==> src/rtl/contador_pkg.sv <==
`default_nettype none
// +--------------------------------------------------------------------+
// | contador_pkg                                                       |
// | Types and constants shared by the synchronous counter family.      |
// | Revision: 1.0                                                      |
// +--------------------------------------------------------------------+
package contador_pkg;

  localparam int CONTADOR_WIDTH = 5;

  typedef enum logic [1:0] {
    IDLE = 2'b00,
    RUN  = 2'b01,
    DONE = 2'b10
  } state_t;

endpackage
`default_nettype wire

==> src/rtl/contador_evento_sat.sv <==
`default_nettype none
// +--------------------------------------------------------------------+
// | contador_evento_sat                                                |
// | 8-bit event counter that sticks at 255; clear yields to reset only.|
// | Revision: 1.0                                                      |
// +--------------------------------------------------------------------+
module contador_evento_sat (
  input  logic       clk,
  input  logic       reset,
  input  logic       clear,
  input  logic       inc,
  output logic [7:0] count
);

  logic [7:0] count_q;
  logic [7:0] count_d;

  always_comb begin
    count_d = count_q;
    if (clear) begin
      count_d = 8'd0;
    end else if (inc && (count_q != 8'hFF)) begin
      count_d = count_q + 8'd1;
    end
  end

  always_ff @(posedge clk) begin
    if (reset) begin
      count_q <= 8'd0;
    end else begin
      count_q <= count_d;
    end
  end

  assign count = count_q;

endmodule
`default_nettype wire

==> src/rtl/contador_sincrono_decrescente.sv <==
`default_nettype none
// +--------------------------------------------------------------------+
// | contador_sincrono_decrescente                                      |
// | Loadable down counter with terminal-count pulse and auto-reload.   |
// | Optional tc_count output under macro CONTADOR_DEC_TCCOUNT_EN.      |
// | Revision: 1.0                                                      |
// +--------------------------------------------------------------------+
module contador_sincrono_decrescente
  import contador_pkg::*;
#(
  parameter int               WIDTH       = CONTADOR_WIDTH,
  parameter logic [WIDTH-1:0] RESET_VALUE = '0
) (
  input  logic             clk,
  input  logic             reset,
  input  logic             load,
  input  logic [WIDTH-1:0] load_value,
  input  logic             enable,
  input  logic             auto_reload,
  output logic [WIDTH-1:0] Q,
  output logic             zero,
  output logic             tc_pulse,
  output logic             busy
`ifdef CONTADOR_DEC_TCCOUNT_EN
  ,
  output logic [7:0]       tc_count
`endif
);

  state_t           state_q,  state_d;
  logic [WIDTH-1:0] count_q,  count_d;
  logic [WIDTH-1:0] reload_q, reload_d;
  logic             tc_q,     tc_d;

  // State register together with the datapath registers it governs.
  always_ff @(posedge clk) begin
    if (reset) begin
      state_q  <= IDLE;
      count_q  <= RESET_VALUE;
      reload_q <= RESET_VALUE;
      tc_q     <= 1'b0;
    end else begin
      state_q  <= state_d;
      count_q  <= count_d;
      reload_q <= reload_d;
      tc_q     <= tc_d;
    end
  end

  // Next-state and datapath: load overrides everything; only RUN counts.
  always_comb begin
    state_d  = state_q;
    count_d  = count_q;
    reload_d = reload_q;
    tc_d     = 1'b0;
    if (load) begin
      count_d  = load_value;
      reload_d = load_value;
      state_d  = (load_value != '0) ? RUN : DONE;
    end else begin
      case (state_q)
        RUN: begin
          if (enable) begin
            if (count_q == WIDTH'(1)) begin
              count_d = '0;
              tc_d    = 1'b1;
              state_d = auto_reload ? RUN : DONE;
            end else if (count_q == '0) begin
              // Only reachable after an auto-reload wrap: no pulse here.
              count_d = reload_q;
            end else begin
              count_d = count_q - WIDTH'(1);
            end
          end
        end
        IDLE, DONE: begin
          state_d = state_q;
        end
        default: begin
          state_d = IDLE;
        end
      endcase
    end
  end

  always_comb begin
    busy = (state_q == RUN);
  end

  assign Q        = count_q;
  assign zero     = (count_q == '0);
  assign tc_pulse = tc_q;

`ifdef CONTADOR_DEC_TCCOUNT_EN
  contador_evento_sat u_tc_count (
    .clk   (clk),
    .reset (reset),
    .clear (load),
    .inc   (tc_q),
    .count (tc_count)
  );
`endif

endmodule
`default_nettype wire

==> config.mk <==
export PLATFORM = asap7
export DESIGN_NAME = contador_sincrono_decrescente
export DESIGN_NICKNAME = d
export VERILOG_FILES = /design/src/rtl/contador_pkg.sv /design/src/rtl/contador_evento_sat.sv /design/src/rtl/contador_sincrono_decrescente.sv
export SDC_FILE = /design/constraint.sdc
export NUM_CORES = 1
export LEC_CHECK = 0
export BUFFER_PORTS_ARGS = -buffer_cell BUFx2_ASAP7_75t_R
export CAP_MARGIN = 40
export CORE_UTILIZATION = 45
export CORNER = TC
export DETAILED_ROUTE_END_ITERATION = 8
export PLACE_DENSITY_LB_ADDON = 0.12
export SYNTH_ARGS = -nofsm -noshare
export SYNTH_HDL_FRONTEND = slang
export SYNTH_SLANG_ARGS = --single-unit
==> constraint.sdc <==
# times in ps, capacitances in fF
create_clock -name clk -period 415 [get_ports clk]
set_clock_uncertainty 10 [all_clocks]
set_input_delay 83 -clock clk [delete_from_list [all_inputs] [get_ports clk]]
set_output_delay 83 -clock clk [all_outputs]
set_load 5 [all_outputs]
==> impl_metrics.yaml, run 1 <==
power_and_ir_drop:
  p_per_area_mw_per_mm2: 6764
  seqPwrFrac_pct: 49.7
  p_sw_share_pct: 31.99
  internal-power_mw: 0.05989
  ir_drop_uv: 2063
  p_leak_nw: 9.396
  p_sw_mw: 0.02817
  clkPwrFrac_pct: 24.6
  comb_power_share_pct: 25.7
drt:
  drt_wl_total_microns: 207
  avgViaCountPerCell: 6.496
  drt_iter0_drc: 34
  vias: 877
  drt_first_pass_iters: 2
  drc_errors: 0
  antenna_left: 0
  wire_per_inst_microns: 1.533
floorplanning:
  num_rows: 17
  die-area_sq_um: 48.01
  die_width_microns: 6.929
  start_util_pct: 49.02
  die_y_microns: 6.929
  core-area_sq_um: 22.31
  io_pins: 18
global_routing:
  grt_pass1_wl_microns: 345
  grt_usage_pct: 5.533
  grt-ovfl-total: 0
  grt_max_degree: 17
  grt_pass1_vias: 807
setup_path:
  critPathBufInv: 1
  reg2reg_from: "Q[0]"
  crit_path_cell_trace: "AND5x2, BUFx2"
  slowest_delay_ps: 84
  critPathLaunch: "Q[0]"
  crit_path_end_kind: "output pin"
  critPathArrivalTime_ps: 214
  critical_path_class: "flop to output pin"
  path_delay_family: "flip-flops"
  crit_slowest_cell: "DFFHQNx1"
  crit_path_start_kind: "flop"
  crit_fanout: 8
  required_ps: 322
timing:
  max_slew_margin_pct: 59.00
  drv_slew: 0
  min_period_over_period_pct: 73.87
  hold_violations: 0
  fin_ws_ps: 108.5
  fmax_mhz: 3262
  whs_ps: 42.59
  finalCriticalPeriod_ps: 306.5
  tns_ps: 0
  worst_pin_slew_ps: 131.2
  setup_violations: 0
  rsz0062_at_grt: "no"
layout:
  final_nets: 112
  final_cell_mix: "21 x BUFx2, 13 x DFFHQNx1, 13 x INVx1, 8 x NAND2x1, 6 x OA211x2"
  layout_commonest_cell: "BUFx2"
  postLayoutCoreUtil_pct: 58.37
  multi_input_area_sq_um: 6.080
  diodes: 0
  seqCellArea_sq_um: 3.791
  fill_cells: 131
  drive_above_1_share_pct: 40.59
  fin_area_sq_um: 13.02
  area_delta_synth_final_pct: 19.07
synth:
  syn_avg_cell_area_sq_um: 0.1302
  syn-cell-area_sq_um: 10.94
  synth_nets: 94
  ys_ff_latch: 13
  yosys_warnings: 1
  synth_top_area_cell: "DFFHQNx1"
  synth.distinct_cells: 26
  synth_area_leaders: "DFFHQNx1 35%, NAND2x1 6.4%, OA211x2 6.4%, INVx1 5.2%, AOI21x1 4.3%"
  yosysTopAreaCellShare_pct: 34.67
  yosysSeqAreaShare_pct: 34.67
  syn_inst: 84
min_path:
  hold_start: "reload_q[2]"
  hp-class: "flop to flop"
clock_tree:
  cts-buffers-inserted: 3
  clock_latency_ps: 41
  htree_levels: 1
  post-cts-setup-buffers: 0
  path_clk_slew_ps: 24
  cts_root_buffer: "BUFx2"
  post_cts_resized: 0
  ctsHoldBuffers: 0
  cts_buffer_depth: 2
  cts_tree: "built"
  cts.sinks: 13
placed_design:
  place_ws_ps: 96.62
  hpwl_microns: 162.7
  place.gp.congestion: 0.4936
  portBuffers: 17
  post_dp_cell_area_sq_um: 12.73
run_status:
  outcome: "complete, no violations"
job:
  max-cap-violations: 0
-- power by group through the flow --
stage / clock (mW) / combinational [mW] / sequential, mW
floorplan: 0 / 0.0198 / 0.0436
global placement: 0 / 0.0226 / 0.0452
detailed placement: 0 / 0.0226 / 0.0451
CTS: 0.0220 / 0.0227 / 0.0437
global route: 0.0231 / 0.0235 / 0.0440
finish: 0.0216 / 0.0226 / 0.0438
-- logic make-up (layout without fill, tap and decap cells) --
logic type	count (synthesis)	count (layout)	share of synthesized area (%)
buffers and inverters	18	35	9.733
flip-flops	13	13	34.67
AO/OA/AOI/OAI	25	25	30.13
AND/OR/NAND/NOR	28	28	25.47
-- worst paths after layout --
kind / endpoint / slack, ps / cells after the start
setup / recovery: zero / 108 / 2
hold / removal: reload_q[2] / 43 / 1
setup reg to reg: Q[3] / 177 / 4
hold reg to reg: reload_q[2] / 43 / 1
-- layout make-up --
class,instances,share of cell area [%]
inverters,14,4.815
repair buffers,17,9.519
flip-flops and latches,13,29.12
clock buffers,4,2.240
multi-input cells,53,46.70
well taps,34,7.615
-- per-layer routing --
| layer | up-vias | global-route usage (%) | wire, microns |
|---|---|---|---|
| M1 | 333 | - | - |
| M2 | 464 | 12.09 | 75 |
| M6 | 0 | 0 | 0 |
| M5 | 0 | 2.452 | 9 |
| M7 | - | 0 | 0 |
| M4 | 15 | 2.230 | 23 |
| M3 | 65 | 10.34 | 99 |
-- registers in the layout, summed over array words and instances (netlist names) --
name and flops:
reload_q 5, tc_pulse 1, Q 5, state_q 2
-- synth_stat cells --
cell type	number
DFFHQNx1	13
INVx1	13
NAND2x1	8
OA211x2	6
AND2x2	4
AND3x1	4
AOI21x1	4
NOR2x1	3
OA21x2	3
OAI21x1	3
AO21x1	2
AO221x1	2
BUFx2	2
BUFx6f	2
OR2x2	2
OR4x1	2
OR5x1	2
AND4x1	1
AND5x1	1
AND5x2	1
AO222x2	1
AOI211x1	1
AOI221x1	1
INVx2	1
OA221x2	1
OA31x2	1
-- through the flow --
step,power [mW],instances
after global placement,0.06776,131
after detailed placement,0.06775,131
after CTS,0.08836,135
final,0.08807,135
after floorplan,0.06337,84
after global routing,0.09064,135
No activity file was read; power rests on OpenSTA's default activity.
==> run 2, diff against run 1 <==
==> constraint.sdc (replaced) <==
# times in ps, capacitances in fF
create_clock -name clk -period 320 [get_ports clk]
set_clock_uncertainty 10 [all_clocks]
set_input_delay 64 -clock clk [delete_from_list [all_inputs] [get_ports clk]]
set_output_delay 64 -clock clk [all_outputs]
set_load 5 [all_outputs]
==> impl_metrics.yaml, run 2 (synthesized netlist as in run 1, its figures left out) <==
run_status:
  outcome: "complete, no violations"
clock_tree:
  cts_root_buffer: "BUFx2"
  ctsHoldBuffers: 0
  clock_latency_ps: 43
  cts_buffer_depth: 2
  path_clk_slew_ps: 22
  cts_tree: "built"
  post_cts_resized: 0
  cts.sinks: 13
  cts-buffers-inserted: 3
  post-cts-setup-buffers: 0
  htree_levels: 1
layout:
  area_delta_synth_final_pct: 19.87
  final_cell_mix: "21 x BUFx2, 13 x DFFHQNx1, 13 x INVx1, 8 x NAND2x1, 6 x OA211x2"
  diodes: 0
  final_nets: 113
  drive_above_1_share_pct: 41.18
  layout_commonest_cell: "BUFx2"
timing:
  worst_pin_slew_ps: 74.04
  finalCriticalPeriod_ps: 286.9
  min_period_over_period_pct: 89.66
  rsz0062_at_grt: "no"
  fmax_mhz: 3485
  hold_violations: 0
  fin_ws_ps: 33.08
  max_slew_margin_pct: 76.86
  tns_ps: 0
  drv_slew: 0
  setup_violations: 0
drt:
  wire_per_inst_microns: 1.493
  drt_wl_total_microns: 203
  avgViaCountPerCell: 6.257
  drt_iter0_drc: 22
  vias: 851
  drt_first_pass_iters: 2
  antenna_left: 0
  drc_errors: 0
placed_design:
  hpwl_microns: 159.2
  portBuffers: 17
  place.gp.congestion: 0.4833
  place_ws_ps: 63.31
global_routing:
  grt-ovfl-total: 0
  grt_max_degree: 14
  grt_pass1_vias: 792
  grt_usage_pct: 5.575
  grt_pass1_wl_microns: 338
job:
  max-cap-violations: 0
power_and_ir_drop:
  p_per_area_mw_per_mm2: 8720
  p_leak_nw: 9.499
  ir_drop_uv: 3504
  finalPower_mw: 0.1143
setup_path:
  r2r-end: "Q[3]"
  crit_path_start_kind: "flop"
  crit_fanout: 8
  crit_path_end_kind: "output pin"
  reg2reg_from: "Q[0]"
  reg2reg_depth: 4
  critPathArrivalTime_ps: 213
  r2r_slack_ps: 82
  required_ps: 246
  critical_path_class: "flop to output pin"
floorplanning:
  die_y_microns: 6.929
  io_pins: 18
  core-area_sq_um: 22.31
  die-area_sq_um: 48.01
  die_width_microns: 6.929
  num_rows: 17
  start_util_pct: 49.02
min_path:
  holdPathStages: 2
  hp-class: "input port to flop"
  hold_start: "reset"
  worstHoldEndpoint: "reload_q[4]"
-- run 2: cell type report --
cell class	instances	area, sq um
fillers	134	9.200
multi-input cells	53	6.080
flip-flops and latches	13	3.791
repair buffers	18	1.327
well taps	34	0.9914
inverters	14	0.6269
clock buffers	4	0.2916
-- run 2: worst max-delay path by stage --
stage	endpoint	slack, ps	start
after floorplan	tc_pulse	99	Q[1]
after global placement	Q[4]	64	load
after detailed placement	Q[4]	63	load
after CTS	zero	34	Q[0]
after global routing	zero	26	Q[0]
final	zero	33	Q[0]
-- run 2: per-layer routing --
layer  routed length [microns]  share of wire (%)  up-vias  track usage, %
M1                           -                  -      335               -
M4                          18                8.9       14           3.516
M5                          10                4.9        0           2.364
M3                          95                 47       52           10.01
M7                           0                  0        -               0
M2                          79                 39      450           11.59
M6                           0                  0        0               0
-- run 2: where the power goes --
group / internal, mW / total, mW / switching [mW]
registers: 0.0515 / 0.0566 / 0.00513
clock network: 0.0127 / 0.0280 / 0.0154
logic: 0.0138 / 0.0297 / 0.0159
total: 0.0779 / 0.114 / 0.0364
-- run 2: worst max-delay path, stage by stage (launching register included) --
cell      delay (ps)
DFFHQNx1          83
AND5x2            55
BUFx2             31
-- run 2: stage by stage --
stage                     std cells  hold WS (ps)  instance area (sq um)  util (%)
after floorplan                  84         40.43                  10.94         -
after global placement          132         42.65                  12.82     57.45
after detailed placement        132         44.35                  12.82     57.45
after CTS                       136         26.62                  13.11     58.76
after global routing            136         25.17                  13.11     58.76
final                           136         26.79                  13.11     58.76
==> run 3, diff against run 2 <==
==> constraint.sdc (replaced) <==
# times in ps, capacitances in fF
create_clock -name clk -period 350 [get_ports clk]
set_clock_uncertainty 10 [all_clocks]
set_input_delay 70 -clock clk [delete_from_list [all_inputs] [get_ports clk]]
set_output_delay 70 -clock clk [all_outputs]
set_load 5 [all_outputs]
==> impl_metrics.yaml, run 3 (synthesized netlist as in run 1, its figures left out) <==
clock_tree:
  ctsHoldBuffers: 0
  post_cts_resized: 0
  path_clk_slew_ps: 26
  cts_root_buffer: "BUFx2"
  post-cts-setup-buffers: 0
  cts-buffers-inserted: 3
  cts_buffer_depth: 2
  cts_tree: "built"
  htree_levels: 1
  clock_latency_ps: 42
  cts.sinks: 13
timing:
  tns_ps: 0
  drv_slew: 0
  fmax_mhz: 3401
  rsz0062_at_grt: "no"
  max_slew_margin_pct: 72.14
  setup_violations: 0
  hold_violations: 0
  finalCriticalPeriod_ps: 294.0
  min_period_over_period_pct: 84.01
  worst_pin_slew_ps: 89.15
floorplanning:
  num_rows: 17
  die_width_microns: 6.929
  die_y_microns: 6.929
  core-area_sq_um: 22.31
  die-area_sq_um: 48.01
  io_pins: 18
  start_util_pct: 49.02
layout:
  diodes: 0
  fill_cells: 148
  area_delta_synth_final_pct: 19.87
  layout_commonest_cell: "BUFx2"
  final_nets: 113
  final_cell_mix: "21 x BUFx2, 13 x DFFHQNx1, 13 x INVx1, 8 x NAND2x1, 6 x OA211x2"
  drive_above_1_share_pct: 41.18
setup_path:
  crit_path_start_kind: "flop"
  critPathArrivalTime_ps: 214
  reg2reg_from: "Q[0]"
  crit_path_end_kind: "output pin"
  critical_path_class: "flop to output pin"
  critPathLaunch: "Q[0]"
  required_ps: 270
  crit_fanout: 8
min_path:
  hp-class: "input port to flop"
  hold_start: "reset"
global_routing:
  grt_pass1_wl_microns: 349
  grt-ovfl-total: 0
  grt_usage_pct: 5.593
  grt_pass1_vias: 817
  grt_max_degree: 14
drt:
  avgViaCountPerCell: 6.257
  antenna_left: 0
  drt_wl_total_microns: 209
  drt_iter0_drc: 41
  wire_per_inst_microns: 1.537
  drc_errors: 0
  drt_first_pass_iters: 2
  vias: 851
run_status:
  outcome: "complete, no violations"
placed_design:
  place.gp.congestion: 0.5018
  portBuffers: 17
  hpwl_microns: 166.2
power_and_ir_drop:
  finalPower_mw: 0.1051
  p_per_area_mw_per_mm2: 8016
  p_leak_nw: 9.499
  ir_drop_uv: 3033
job:
  max-cap-violations: 0
==> run 3: layout make-up <==
class / instances / area [sq um] / area share [%]
multi-input cells: 53 / 6.080 / 46.38
flip-flops and latches: 13 / 3.791 / 28.92
repair buffers: 18 / 1.327 / 10.12
well taps: 34 / 0.9914 / 7.564
inverters: 14 / 0.6269 / 4.783
clock buffers: 4 / 0.2916 / 2.225
==> run 3: worst paths after layout <==
path | endpoint | slack [ps] | depth (start not counted)
max | zero | 56 | 2
min | reload_q[4] | 31 | 2
max reg2reg | Q[3] | 111 | 4
min reg2reg | reload_q[2] | 42 | 1
==> run 3: metrics by stage <==
| step | hold slack [ps] | util, % | instances | setup slack (ps) | instance area, sq um |
|---|---|---|---|---|---|
| finish | 30.80 | 58.76 | 136 | 55.96 | 13.11 |
| floorplan | 40.43 | - | 84 | 128.8 | 10.94 |
| CTS | 31.37 | 58.76 | 136 | 57.19 | 13.11 |
| detailed placement | 42.97 | 57.45 | 132 | 68.14 | 12.82 |
| global route | 30.77 | 58.76 | 136 | 51.79 | 13.11 |
| global placement | 43.16 | 57.45 | 132 | 70.31 | 12.82 |
==> run 3: layer usage <==
| layer | wire length [microns] | GRT usage [%] | vias up |
|---|---|---|---|
| M1 | - | - | 335 |
| M6 | 0 | 0 | 0 |
| M2 | 83 | 12.85 | 451 |
| M5 | 9 | 2.277 | 0 |
| M3 | 97 | 10.14 | 50 |
| M7 | 0 | 0 | - |
| M4 | 18 | 2.144 | 15 |
==> run 3: power by group <==
group	switching [mW]	leakage, nW	internal [mW]
clock	0.0146	0.273	0.0116
sequential	0.00478	2.94	0.0470
combinational	0.0145	6.29	0.0126
total	0.0339	9.50	0.0712
==> run 3: worst max-delay path, stage by stage (launching register included) <==
cell,delay (ps)
DFFHQNx1,84
AND5x2,55
BUFx2,31
